### config.mk
export PLATFORM = asap7
export DESIGN_NAME = spi_sclk_gen
export DESIGN_NICKNAME = d
export VERILOG_FILES = /design/src/rtl/spi_pkg.sv /design/src/rtl/spi_half_period_counter.sv /design/src/rtl/spi_sclk_gen.sv
export SDC_FILE = /design/constraint.sdc
export NUM_CORES = 1
export LEC_CHECK = 0
export BUFFER_PORTS_ARGS = -buffer_cell BUFx2_ASAP7_75t_R
export CORE_ASPECT_RATIO = 1.2
export CORE_UTILIZATION = 45
export CORNER = BC
export CTS_CLUSTER_SIZE = 20
export DETAILED_ROUTE_END_ITERATION = 6
export PLACE_DENSITY_LB_ADDON = 0.25
export REMOVE_ABC_BUFFERS = 1
export SETUP_SLACK_MARGIN = 20.0
export SYNTH_ARGS = -nofsm -noshare
export SYNTH_HDL_FRONTEND = slang
export SYNTH_HIERARCHICAL = 1
export SYNTH_MINIMUM_KEEP_SIZE = 0
export SYNTH_SLANG_ARGS = --single-unit
### constraint.sdc
# times in ps, capacitances in fF
create_clock -name clk -period 290 [get_ports clk]
set_input_delay 87 -clock clk [delete_from_list [all_inputs] [get_ports clk]]
set_output_delay 87 -clock clk [all_outputs]
set_load 2 [all_outputs]
### src/rtl/spi_pkg.sv
// Shared definitions for the SPI serial-clock generator: FSM state encoding,
// SPI mode constants ({cpol,cpha}) and the bit-count helper.
package spi_pkg;

    typedef enum logic [1:0] {
        IDLE     = 2'd0,
        SETUP    = 2'd1,
        CLOCKING = 2'd2,
        HOLD     = 2'd3
    } spi_state_t;

    // SPI modes, encoded as {cpol, cpha}
    localparam logic [1:0] MODE0 = 2'b00;
    localparam logic [1:0] MODE1 = 2'b01;
    localparam logic [1:0] MODE2 = 2'b10;
    localparam logic [1:0] MODE3 = 2'b11;

    // Transfer length in bits from the programmed "bit count minus one"
    function automatic int unsigned xfer_bits(input int unsigned nbits);
        return nbits + 1;
    endfunction

endpackage

### src/rtl/spi_half_period_counter.sv
// Programmable half-period divider. Counts 0..i_div and flags the terminal
// count; a divider of 0 produces a terminal count on every enabled cycle.
module spi_half_period_counter #(
    parameter int DIV_W = 8
) (
    input  logic             clk,
    input  logic             reset,
    input  logic             i_clear,
    input  logic             i_enable,
    input  logic [DIV_W-1:0] i_div,
    output logic             o_tc
);

    logic [DIV_W-1:0] r_cnt;
    logic             w_at_term;

    assign w_at_term = (r_cnt == i_div);
    assign o_tc      = i_enable && w_at_term;

    // Count up while enabled, wrap to zero at the terminal count
    always_ff @(posedge clk) begin
        if (reset || i_clear) begin
            r_cnt <= '0;
        end else if (i_enable) begin
            r_cnt <= w_at_term ? '0 : r_cnt + 1'b1;
        end
    end

endmodule

### src/rtl/spi_sclk_gen.sv
// SPI serial-clock generator for one framed transfer of N bits in any
// CPOL/CPHA mode. A transfer is 2N+1 half-periods: SETUP, 2N-1 clocking
// half-periods, then a chip-select HOLD half-period. All outputs are
// registered; strobes coincide with the first cycle of the new sclk level.
module spi_sclk_gen
    import spi_pkg::*;
#(
    parameter int DIV_W = 8,
    parameter int BIT_W = 5
) (
    input  logic             clk,
    input  logic             reset,
    input  logic             start,
    input  logic             abort,
    input  logic [DIV_W-1:0] divider,
    input  logic [BIT_W-1:0] nbits,
    input  logic             cpol,
    input  logic             cpha,
    output logic             sclk,
    output logic             sample_en,
    output logic             shift_en,
    output logic             half_tick,
    output logic             busy,
    output logic             done
);

    // Edge numbers run up to 2*2^BIT_W, which needs one bit more than the
    // bit count itself plus one, so the edge counter never wraps.
    localparam int EDGE_W = BIT_W + 2;

    spi_state_t        r_state;
    logic [DIV_W-1:0]  r_div_l;
    logic [EDGE_W-1:0] r_last_edge;
    logic [EDGE_W-1:0] r_edge_cnt;
    logic              r_cpol_l;
    logic              r_cpha_l;

    logic              r_sclk;
    logic              r_sample;
    logic              r_shift;
    logic              r_half;
    logic              r_busy;
    logic              r_done;

    logic              w_tc;
    logic [EDGE_W-1:0] w_edge_num;
    logic              w_odd;
    logic              w_last;
    logic              w_sample;
    logic              w_shift;

    spi_half_period_counter #(
        .DIV_W (DIV_W)
    ) u_half_cnt (
        .clk      (clk),
        .reset    (reset),
        .i_clear  (r_state == IDLE),
        .i_enable (r_state != IDLE),
        .i_div    (r_div_l),
        .o_tc     (w_tc)
    );

    // Number of the edge produced by the current terminal count (1..2N)
    assign w_edge_num = r_edge_cnt + EDGE_W'(1);
    assign w_odd      = w_edge_num[0];
    assign w_last     = (w_edge_num == r_last_edge);

    // Decode which strobe the upcoming edge carries for the latched mode
    always_comb begin
        w_sample = 1'b0;
        w_shift  = 1'b0;
        case ({r_cpol_l, r_cpha_l})
            MODE0, MODE2: begin
                // Leading edges sample; trailing edges shift, except the final
                // one since the first bit was preloaded at start.
                w_sample = w_odd;
                w_shift  = !w_odd && !w_last;
            end
            MODE1, MODE3: begin
                w_shift  = w_odd;
                w_sample = !w_odd;
            end
            default: begin
                w_sample = 1'b0;
                w_shift  = 1'b0;
            end
        endcase
    end

    // Transfer FSM with registered sclk, strobes and handshakes
    always_ff @(posedge clk) begin
        if (reset) begin
            r_state     <= IDLE;
            r_div_l     <= '0;
            r_last_edge <= '0;
            r_edge_cnt  <= '0;
            r_cpol_l    <= 1'b0;
            r_cpha_l    <= 1'b0;
            r_sclk      <= 1'b0;
            r_sample    <= 1'b0;
            r_shift     <= 1'b0;
            r_half      <= 1'b0;
            r_busy      <= 1'b0;
            r_done      <= 1'b0;
        end else begin
            r_sample <= 1'b0;
            r_shift  <= 1'b0;
            r_half   <= 1'b0;
            r_done   <= 1'b0;
            case (r_state)
                IDLE: begin
                    r_sclk <= cpol;
                    if (start && !abort) begin
                        r_div_l     <= divider;
                        r_last_edge <= EDGE_W'(2 * xfer_bits(32'(nbits)));
                        r_cpol_l    <= cpol;
                        r_cpha_l    <= cpha;
                        r_edge_cnt  <= '0;
                        r_state     <= SETUP;
                        r_busy      <= 1'b1;
                    end
                end
                default: begin
                    if (abort) begin
                        r_state <= IDLE;
                        r_sclk  <= cpol;
                        r_busy  <= 1'b0;
                    end else if (w_tc) begin
                        r_half <= 1'b1;
                        if (r_state == HOLD) begin
                            r_state <= IDLE;
                            r_busy  <= 1'b0;
                            r_done  <= 1'b1;
                        end else begin
                            r_edge_cnt <= w_edge_num;
                            r_sample   <= w_sample;
                            r_shift    <= w_shift;
                            if (w_last) begin
                                r_sclk  <= r_cpol_l;
                                r_state <= HOLD;
                            end else begin
                                r_sclk  <= ~r_sclk;
                                r_state <= CLOCKING;
                            end
                        end
                    end
                end
            endcase
        end
    end

    assign sclk      = r_sclk;
    assign sample_en = r_sample;
    assign shift_en  = r_shift;
    assign half_tick = r_half;
    assign busy      = r_busy;
    assign done      = r_done;

endmodule

==> summary.md, run 1 <==
| Metric | Value |
|---|---|
| Status | `complete, no violations` |
| Period Utilization, post-route | `84.2%` |
| Most common cell in the netlist | `DFFHQNx1` |
| Leakage power | `between 0.02 and 0.025 uW` |
| Synth unique cells | `33` |
| Data arrival time of the worst path | `between 200 and 300 ps` |
| Crit Path Category | `flop to flop` |
| Vias in the first global route | `2008` |
| Crit path capture type | `flop` |
| Post-CTS Setup Inserts | `0` |
| Layout cell share with drive strength beyond 1 | `a little over two fifths` |
| Vias/cell | `about 6.3` |
| Clock Power Share | `between 30% and 40%` |
| Clock Tree Buf Depth | `2` |
| CTS tree | `done` |
| Peak VDD IR | `around 2.7 mV` |
| H-tree levels | `2` |
| Worst-skew pair later-pin latency | `41 ps` |
| Total grt overflow | `0` |
| Core area | `67.4 sq um` |
| All-Layer GR Usage | `6.41%` |
| Fmax | `approximately 4.1 GHz` |
| Die area | `107 sq um` |
| Slack of the critical path | `between 40 and 50 ps` |
| Initial core utilization | `~46%` |
| Num CTS Buffers | `5` |
| Top cells by area, synth | `DFFHQNx1 (36%), XNOR2x2 (6.7%), OA211x2 (6.3%), XOR2x2 (5.6%), NAND2x1 (4.8%)` |
| Nature of the critical path startpoint | `flop` |
| I/O pin count | `25` |
| Worst-Margin Slew | `69.6 ps` |
| Maxcap violations | `0` |
| Port bufs | `24` |
| Min-Delay Path Class | `flop to flop` |
| Hold Fails Final Rpt | `0` |
| Ys Warns | `33` |
| Sw frac | `25.5%` |
| Synth top cells by count | `DFFHQNx1 (39), INVx1 (30), NAND2x1 (17), OA211x2 (17), AND3x1 (14)` |
| Pwr dens | `between 10000 and 15000 mW/mm^2` |
| Synthesized area per cell | `0.132 sq um` |
| FF-to-FF setup slack | `46 ps` |
| Top cell type's share of synthesized area | `36.3%` |
| Part of the power in registers | `52.9%` |
| Hold Buf Count CTS | `0` |
| Comb pwr share | `roughly 16%` |
| DRT Pass-1 Iters | `4` |
| Setup_tns | `0 ps` |
| Cts repair resizes | `0` |
| Initial drt markers | `15` |
| Via Count | `roughly 2100` |
| RSZ-0062 raised after global routing | `false` |
| Relative slew slack | `roughly four fifths` |
| CTS Sinks | `39` |
| Antenna viol nets, final | `0` |
| DRC | `0` |
| Setup violators final | `0` |
| Seq/Total Area, Yosys | `36.3%` |
| DP Worst Slack | `~45 ps` |
| First-pass GRT wire length | `~860 um` |
| Post-synth top area cell | `DFFHQNx1` |
| Asr flop ratio synth | `0%` |
| Final nets | `282` |
| Largest net degree at the start of global routing | `17` |
| Die Ht | `11.1 um` |
| Int Pwr | `304 uW` |
| Cells after Synth | `238` |
| Final min period | `between 200 and 250 ps` |
| Final wirelength | `516 um` |
| Crit path required time | `323 ps` |
| Layout area overhead | `12.5%` |
| Die X-Extent | `9.61 um` |
| Ys flop type | `DFFHQNx1` |
| Layout Skew | `4.11 ps` |
| Routability-driven placement congestion ratio | `0.528` |
| Dpl hpwl | `395 um` |
| CP Max Fanout | `8` |
| Sw Pwr | `104 uW` |
| Antenna diodes | `0` |
| Wire per inst | `1.56 um` |
| Max-slew violation count | `0` |
| Cell area after synthesis | `about 31 sq um` |
| Synthesis-stage register bit count | `39` |
| Reg clk slew, reported paths | `29 ps` |
| Cell Rows | `33` |
| Root Driver | `BUFx2` |
[registers in the layout, summed over array words and instances (netlist names), 2 cells and up]
signal	count
u_half_cnt/r_cnt	8
r_edge_cnt	7
r_state	2
r_div_l	8
r_last_edge	6
[placed cells by master, fill, tap and decap left out, drive strengths merged]
master	Yosys	final
AO32	3	3
AO22	1	1
OAI22	1	1
OA21	6	6
DFFHQN	39	39
OA211	17	17
OR2	11	11
OR5	2	2
OAI21	5	5
AOI211	1	1
NAND2	17	17
AO21	10	10
AO222	1	1
NAND3	2	2
AND4	4	4
XNOR2	14	14
NOR2	7	7
AOI21	3	3
BUF	10	35
AND3	18	18
OR4	5	5
AND2	6	6
OR3	11	11
AO211	1	1
AO31	1	1
INV	31	32
XOR2	11	11
[logic make-up (layout without fill, tap and decap cells)]
family | Yosys count | in the layout | share of synthesized area (%)
simple gates | 83 | 83 | 24.9
compound gates | 50 | 50 | 18.7
buf+inv | 41 | 67 | 7.22
flops | 39 | 39 | 36.3
xor+xnor | 25 | 25 | 12.9
[metal layers]
metal,global-route usage [%],vias to the layer above,wire [um]
M1,-,857,-
M2,13.3,1097,193
M3,13.2,92,267
M4,2.16,19,35
M5,2.50,0,20
M6,0,0,0
M7,0,-,0
[stage by stage]
stage               util (%)  cell area [sq um]  power [uW]  hold WS (ps)  std cells
floorplan                  -               30.4         274          48.6        228
global placement        51.1               34.4         289          50.6        322
detailed placement      51.1               34.4         289          51.2        322
CTS                     52.3               35.2         410          51.9        330
global route            52.3               35.2         420          53.4        330
finish                  52.3               35.2         408          51.6        330
[cell type report]
class	instances	area [sq um]
fillers	347	32.1
well taps	66	1.92
clock buffers	7	0.714
repair buffers	28	2.10
inverters	31	1.37
clock inverters	1	0.0729
flip-flops and latches	39	11.4
multi-input cells	158	17.7
[worst paths after layout]
check / from / end / cells past startpoint
min: u_half_cnt/r_cnt[2] / u_half_cnt/r_cnt[2] / 2
min reg2reg: u_half_cnt/r_cnt[2] / u_half_cnt/r_cnt[2] / 2
max reg2reg: r_state[0] / r_edge_cnt[4] / 9
max: r_state[0] / r_edge_cnt[4] / 9
[power groups by stage]
stage	combinational, uW	clock, uW	sequential [uW]
final	65.3	127	216
after global routing	68.3	135	216
after CTS	65.6	129	216
after detailed placement	65.4	0	224
after global placement	65.2	0	224
after floorplan	51.3	0	223
[worst max-delay path, stage by stage (launching register included)]
cell	delay, ps
DFFHQNx1	55
NAND2x1	19
INVx1	19
OR3x1	25
OR3x1	24
INVx2	16
AND3x1	37
NAND2x1	11
AOI21x1	10
OA21x2	18
Note: power is estimated with default switching activity, not from simulation.
==> run 2, diff against run 1 <==
- ABC_AREA: not set -> 1
- clock period: 290 -> 247 ps (I/O delays scaled with it)
==> run 2 against run 1 <==
  * Cell count rose by 14%
  * First-iteration DRC count grew 27%
  * Synthesized cell count rose by 16%
  * Register-to-register slack worse by 15 ps
  * Routed wire length rose by 4.7%
  * Combinational power rose to 5.2 times the previous value
  * Clock power about the same
  * Critical path type unchanged
  * Critical endpoint is now sclk
  * Largest power group is now combinational cells
==> summary.md, run 2 <==
| Metric | Value |
|---|---|
| Die area | `approximately 120 sq um` |
| Period Utilization, post-route | `87.5%` |
| Critical path launch point | `r_edge_cnt[2]` |
| First-pass GRT wire length | `around 940 um` |
| Initial core utilization | `45.7%` |
| Num CTS Buffers | `5` |
| Worst r2r src | `r_edge_cnt[2]` |
| Core area | `75.0 sq um` |
| Largest net degree at the start of global routing | `17` |
| I/O pin count | `25` |
| Register area | `approximately 11 sq um` |
| Worst-Margin Slew | `roughly 59 ps` |
| Fillers | `413` |
| Ys Warns | `33` |
| RR Endpoint | `sclk` |
| Finished Cell Area | `just under 40 sq um` |
| Synth unique cells | `26` |
| Peak VDD IR | `4.87 mV` |
| Post-synth top area cell | `DFFHQNx1` |
| Wire length on M2 | `200 um` |
| Via Count | `2131` |
| Routability-driven placement congestion ratio | `0.518` |
| M3 Wirelength | `298 um` |
| CTS Sinks | `39` |
| Layout area overhead | `13.0%` |
| Ys flop type | `DFFHQNx1` |
| Worst-skew pair later-pin latency | `39 ps` |
| Vias in the first global route | `2211` |
| Die X-Extent | `9.97 um` |
| M4 Wirelength | `around 21 um` |
| Data arrival time of the worst path | `244 ps` |
| Synth top cells by count | `INVx1 (53), DFFHQNx1 (39), OA21x2 (26)` |
| Final nets | `325` |
| Max-slew violation count | `0` |
| Min-Delay Path Class | `flop to flop` |
| Crit Path Category | `flop to flop` |
| DRC | `0` |
| Post-placement cell area | `38.1 sq um` |
| Cell area after synthesis | `34.3 sq um` |
| Layout cell share with drive strength beyond 1 | `34.5%` |
| Hold slack | `40.5 ps` |
| Synthesis-stage register bit count | `39` |
| Cells after Synth | `about 280` |
| Seq/Total Area, Yosys | `33.1%` |
| Root Driver | `BUFx2` |
| All-Layer GR Usage | `6.29%` |
| Most common cell after layout, fill and taps aside | `INVx1` |
| Commonest cells after routing, fill and taps aside | `INVx1 (53), DFFHQNx1 (39), BUFx2 (30), OA21x2 (26), NOR2x1 (25)` |
| DP Cell Count | `369` |
| Asr flop ratio synth | `0%` |
| Top cells by area, synth | `DFFHQNx1 (33%), OA21x2 (7.7%), INVx1 (6.8%), NOR2x1 (6.4%), NAND2x1 (4.6%)` |
| Die Ht | `about 12 um` |
| CTS tree | `done` |
| Reg clk slew, reported paths | `around 27 ps` |
| Synthesized area per cell | `0.125 sq um` |
| Status | `complete, no violations` |
| Total grt overflow | `0` |
| Critical path capture point | `sclk` |
| Top cell type's share of synthesized area | `33.1%` |
| DRT Pass-1 Iters | `2` |
| Clock Tree Buf Depth | `2` |
| Initial drt markers | `19` |
| Hold Buf Count CTS | `0` |
| Relative slew slack | `81.6%` |
| FF-to-FF setup slack | `just over 30 ps` |
| Hold depth | `1` |
| Pwr dens | `20300 mW/mm^2` |
| Antenna viol nets, final | `0` |
| Leakage power | `0.0240 uW` |
| Top Registers | `r_div_l x8, u_half_cnt/r_cnt x8, r_edge_cnt x7` |
| Layout Skew | `between 3 and 4 ps` |
| Maxcap violations | `0` |
| Crit path capture type | `flop` |
| Vias/cell | `roughly 5.7` |
| Post-CTS Setup Inserts | `0` |
| Worst-case reg-to-reg path depth | `9` |
| RSZ-0062 raised after global routing | `false` |
| CP Max Fanout | `6` |
| Crit path required time | `275 ps` |
| Final min period | `216 ps` |
| H-tree levels | `2` |
| Nature of the critical path startpoint | `flop` |
| Cell Rows | `35` |
| Final wirelength | `540 um` |
| Port bufs | `24` |
| Most common cell in the netlist | `INVx1` |
| Cts repair resizes | `0` |
| Antenna diodes | `0` |
| Hold Fails Final Rpt | `0` |
| Final non-filler cell total | `377` |
| Setup violators final | `0` |
| Multi-input logic area | `19.6 sq um` |
| Dpl hpwl | `between 400 and 500 um` |
| Fmax | `4.63 GHz` |
| Wire per inst | `1.43 um` |
[run 2: cell families after synthesis]
kind of cell	after synthesis	share of synthesized area (%)
DFF	39	33.1
buffers and inverters	64	9.69
and+or+nand+nor	80	25.4
xor gates and xnor gates	18	8.67
AOI/OAI and AO/OA	74	23.1
[run 2: layout make-up]
type                       instances  share of cell area, %
multi-input combinational        172                   50.6
sequential                        39                   29.3
timing repair buffer              34                   6.92
inverter                          54                   6.13
tap                               70                   5.27
clock buffer                       8                   1.73
[run 2: metrics by stage]
step / TNS [ps] / power, uW / utilization (%) / worst slack, ps
3_3_place_gp: 0 / 667 / 50.8 / 31.7
4_1_cts: 0 / 790 / 51.7 / 32.0
2_1_floorplan: -9.99 / 609 / - / -3.42
5_1_grt: 0 / 815 / 51.7 / 23.6
3_5_place_dp: 0 / 667 / 50.8 / 29.2
6_report: 0 / 785 / 51.7 / 30.9
[run 2: how the worst min path moves through the flow]
stage / from / end / slack [ps]
final: r_cpol_l / r_cpol_l / 41
after global routing: r_cpol_l / r_cpol_l / 42
after CTS: r_cpol_l / r_cpol_l / 40
after detailed placement: r_cpol_l / r_cpol_l / 39
after global placement: r_cpol_l / r_cpol_l / 39
after floorplan: r_cpol_l / r_cpol_l / 38
[run 2: metal layers]
layer,GRT usage (%),share of wire (%),vias up
M1,-,-,923
M2,12.6,37,1126
M7,0,0,-
M4,1.77,3.9,22
M6,0,0,0
M3,14.1,55,60
M5,1.84,3.5,0
[run 2: where the power goes]
part	switching (uW)	internal, uW
Clock	78.3	51.9
Sequential	21.6	292
Combinational	183	158
[run 2: critical path, stage by stage, from the launching register on]
cell	delay, ps
DFFHQNx1	54
NOR2x1	29
NAND3x2	31
XOR2x1	26
NAND2x2	10
NAND2x1	12
NAND2x1	10
OAI21x1	12
NAND3x1	9
AOI21x1	9
==> run 3, diff against run 2 <==
--- a/config.mk
+++ b/config.mk
@@ -14,2 +14,3 @@
 export DETAILED_ROUTE_END_ITERATION = 6
+export GPL_TIMING_DRIVEN = 0
 export PLACE_DENSITY_LB_ADDON = 0.25
@@ -19,4 +20,2 @@
 export SYNTH_HDL_FRONTEND = slang
-export SYNTH_HIERARCHICAL = 1
-export SYNTH_MINIMUM_KEEP_SIZE = 0
 export SYNTH_SLANG_ARGS = --single-unit
--- a/constraint.sdc
+++ b/constraint.sdc
@@ -4,2 +4,2 @@
 set_output_delay 74.1 -clock clk [all_outputs]
-set_load 2 [all_outputs]
+set_load 10 [all_outputs]
==> run 3 against run 2 <==
  * Die area fell by 4.7%
  * Routed wire length fell by 12%
  * Clock skew rose by 0.65 ps
  * Cell count fell by 10%
  * First-iteration DRC count rose by 58%
  * Register-to-register slack barely moved
  * Cell area fell by 6.4%
  * Synthesized area fell by 5.7%
  * Critical endpoint unchanged
==> summary.md, run 3 <==
| Metric | Value |
|---|---|
| Setup violators final | `0` |
| Cts repair resizes | `0` |
| Largest net degree at the start of global routing | `27` |
| Hold depth | `1` |
| Vias/cell | `5.63` |
| Sw Pwr | `roughly 320 uW` |
| RSZ-0062 raised after global routing | `false` |
| Initial core utilization | `45.9%` |
| Ys Warns | `1` |
| Final min period | `217 ps` |
| Worst-Margin Slew | `approximately 120 ps` |
| Root Driver | `BUFx2` |
| Most common cell after layout, fill and taps aside | `DFFHQNx1` |
| Core area | `70.4 sq um` |
| CTS Sinks | `39` |
| H-tree levels | `2` |
| Hold Buf Count CTS | `0` |
| All-Layer GR Usage | `5.68%` |
| Worst-skew pair later-pin latency | `40 ps` |
| Cells after Synth | `247` |
| Crit path capture type | `flop` |
| Synth unique cells | `31` |
| Post-placement cell area | `35.3 sq um` |
| Finished Cell Area | `between 30 and 40 sq um` |
| Worst Hold End | `r_last_edge[1]` |
| Int Pwr | `542 uW` |
| Layout Skew | `3.92 ps` |
| Antenna viol nets, final | `0` |
| Top cell type's share of synthesized area | `35.2%` |
| CP Max Fanout | `7` |
| M4 Wirelength | `27 um` |
| Routability-driven placement congestion ratio | `0.505` |
| Hold Fails Final Rpt | `0` |
| Seq/Total Area, Yosys | `a little over a third` |
| I/O pin count | `25` |
| Clock Power Share | `21.5%` |
| Max-slew violation count | `0` |
| Layout area overhead | `12.2%` |
| Period Utilization, post-route | `88.0%` |
| Synth top cells by count | `DFFHQNx1 (39), INVx1 (34), NAND2x1 (17)` |
| Commonest cells after routing, fill and taps aside | `DFFHQNx1 (39), INVx1 (34), BUFx2 (29), NAND2x1 (17)` |
| Cell Rows | `34` |
| Maxcap violations | `0` |
| Tot Pwr | `858 uW` |
| Synthesized area per cell | `0.131 sq um` |
| Pwr dens | `~24000 mW/mm^2` |
| Die X-Extent | `9.74 um` |
| Leakage power | `0.0225 uW` |
| CTS tree | `done` |
| Synthesis-stage register bit count | `39` |
| Cell area after synthesis | `~32 sq um` |
| Worst r2r src | `r_edge_cnt[0]` |
| Relative slew slack | `roughly 63%` |
| Most common cell in the netlist | `DFFHQNx1` |
| Port bufs | `24` |
| Min-Delay Path Class | `flop to flop` |
| Total grt overflow | `0` |
| Post-synth top area cell | `DFFHQNx1` |
| Ys flop type | `DFFHQNx1` |
| Sw frac | `36.9%` |
| Worst-case reg-to-reg path depth | `11` |
| First-pass GRT wire length | `812 um` |
| Comb pwr share | `just under 40%` |
| Wire per inst | `approximately 1.4 um` |
| Die area | `110 sq um` |
| Top cells by area, synth | `DFFHQNx1 (35%), XOR2x2 (7.4%), AOI21x1 (5.4%), INVx1 (4.6%), NAND2x1 (4.6%)` |
| Crit Path Category | `flop to flop` |
| Final nets | `288` |
| FF-to-FF setup slack | `30 ps` |
| Fmax | `4.60 GHz` |
| Top Registers | `r_div_l x8, u_half_cnt.r_cnt x8, r_edge_cnt x7` |
| Num CTS Buffers | `5` |
| Final wirelength | `roughly 470 um` |
| Vias in the first global route | `1917` |
| Die Ht | `11.3 um` |
| Data arrival time of the worst path | `247 ps` |
| Clock Tree Buf Depth | `2` |
| Nature of the critical path startpoint | `flop` |
| Initial drt markers | `30` |
| Peak VDD IR | `4.31 mV` |
| DRC | `0` |
| Wire length on M2 | `181 um` |
| Asr flop ratio synth | `0%` |
| Layout cell share with drive strength beyond 1 | `38.9%` |
| Part of the power in registers | `between 30% and 40%` |
| Post-CTS Setup Inserts | `0` |
| Via Count | `1903` |
| Reg clk slew, reported paths | `27 ps` |
| Dpl hpwl | `369 um` |
| Antenna diodes | `0` |
| Status | `complete, no violations` |
| Crit path required time | `roughly 280 ps` |
| RR Endpoint | `sclk` |
| M3 Wirelength | `~250 um` |
| DRT Pass-1 Iters | `2` |
| Min-delay src | `r_last_edge[1]` |
==> run 3: final cells by class <==
type,count,area [sq um]
fill,393,34.1
tap,68,1.98
timing repair buffer,24,1.75
multi-input combinational,159,18.3
inverter,40,1.87
sequential,39,11.4
clock buffer,8,1.04
==> run 3: cells by family after synthesis <==
group                     after synthesis  share of synthesized area [%]
xor gates and xnor gates               21                           10.6
AOI/OAI and AO/OA                      57                           19.4
buffers and inverters                  49                           8.30
DFF                                    39                           35.2
and+or+nand+nor                        81                           26.6
==> run 3: power by group through the flow <==
stage	combinational, uW	clock [uW]	sequential (uW)
finish	332	185	341
global route	349	193	345
CTS	335	188	342
detailed placement	334	0	352
global placement	332	0	352
floorplan	295	0	349
==> run 3: worst max-delay path by stage <==
stage | startpoint | end | slack (ps)
2_1_floorplan | abort | r_last_edge[5] | 33
3_3_place_gp | reset | u_half_cnt.r_cnt[7] | -0.5
3_5_place_dp | reset | u_half_cnt.r_cnt[7] | 0.1
4_1_cts | r_edge_cnt[0] | sclk | 29
5_1_grt | r_edge_cnt[0] | sclk | 21
6_report | r_edge_cnt[0] | sclk | 30
==> run 3: critical path: stages (launching register included) <==
cell	delay, ps
DFFHQNx1	66
NOR2x2	26
AND2x4	25
NAND2x2	13
INVx2	7
OAI21x1	10
NAND2x1	11
NOR2x2	12
NAND2x2	9
AOI21x1	10
NAND2x1	8
AOI21x1	9
==> run 3: metrics by stage <==
stage / setup slack [ps] / utilization, % / cells / setup TNS, ps / hold WS, ps
2_1_floorplan: 32.9 / - / 238 / 0 / 36.4
3_3_place_gp: -0.486 / 50.1 / 330 / -0.486 / 37.3
3_5_place_dp: 0.0989 / 50.1 / 330 / 0 / 37.8
4_1_cts: 29.2 / 51.6 / 338 / 0 / 38.6
5_1_grt: 20.9 / 51.6 / 338 / 0 / 40.4
6_report: 29.7 / 51.6 / 338 / 0 / 38.4
==> run 3: routing by layer <==
metal / vias up / share of wire (%) / global-route usage [%]
M5: 0 / 2.7 / 1.76
M3: 56 / 53 / 12.6
M2: 1002 / 38 / 11.0
M1: 828 / - / -
M6: 0 / 0 / 0
M7: - / 0 / 0
M4: 17 / 5.7 / 2.07
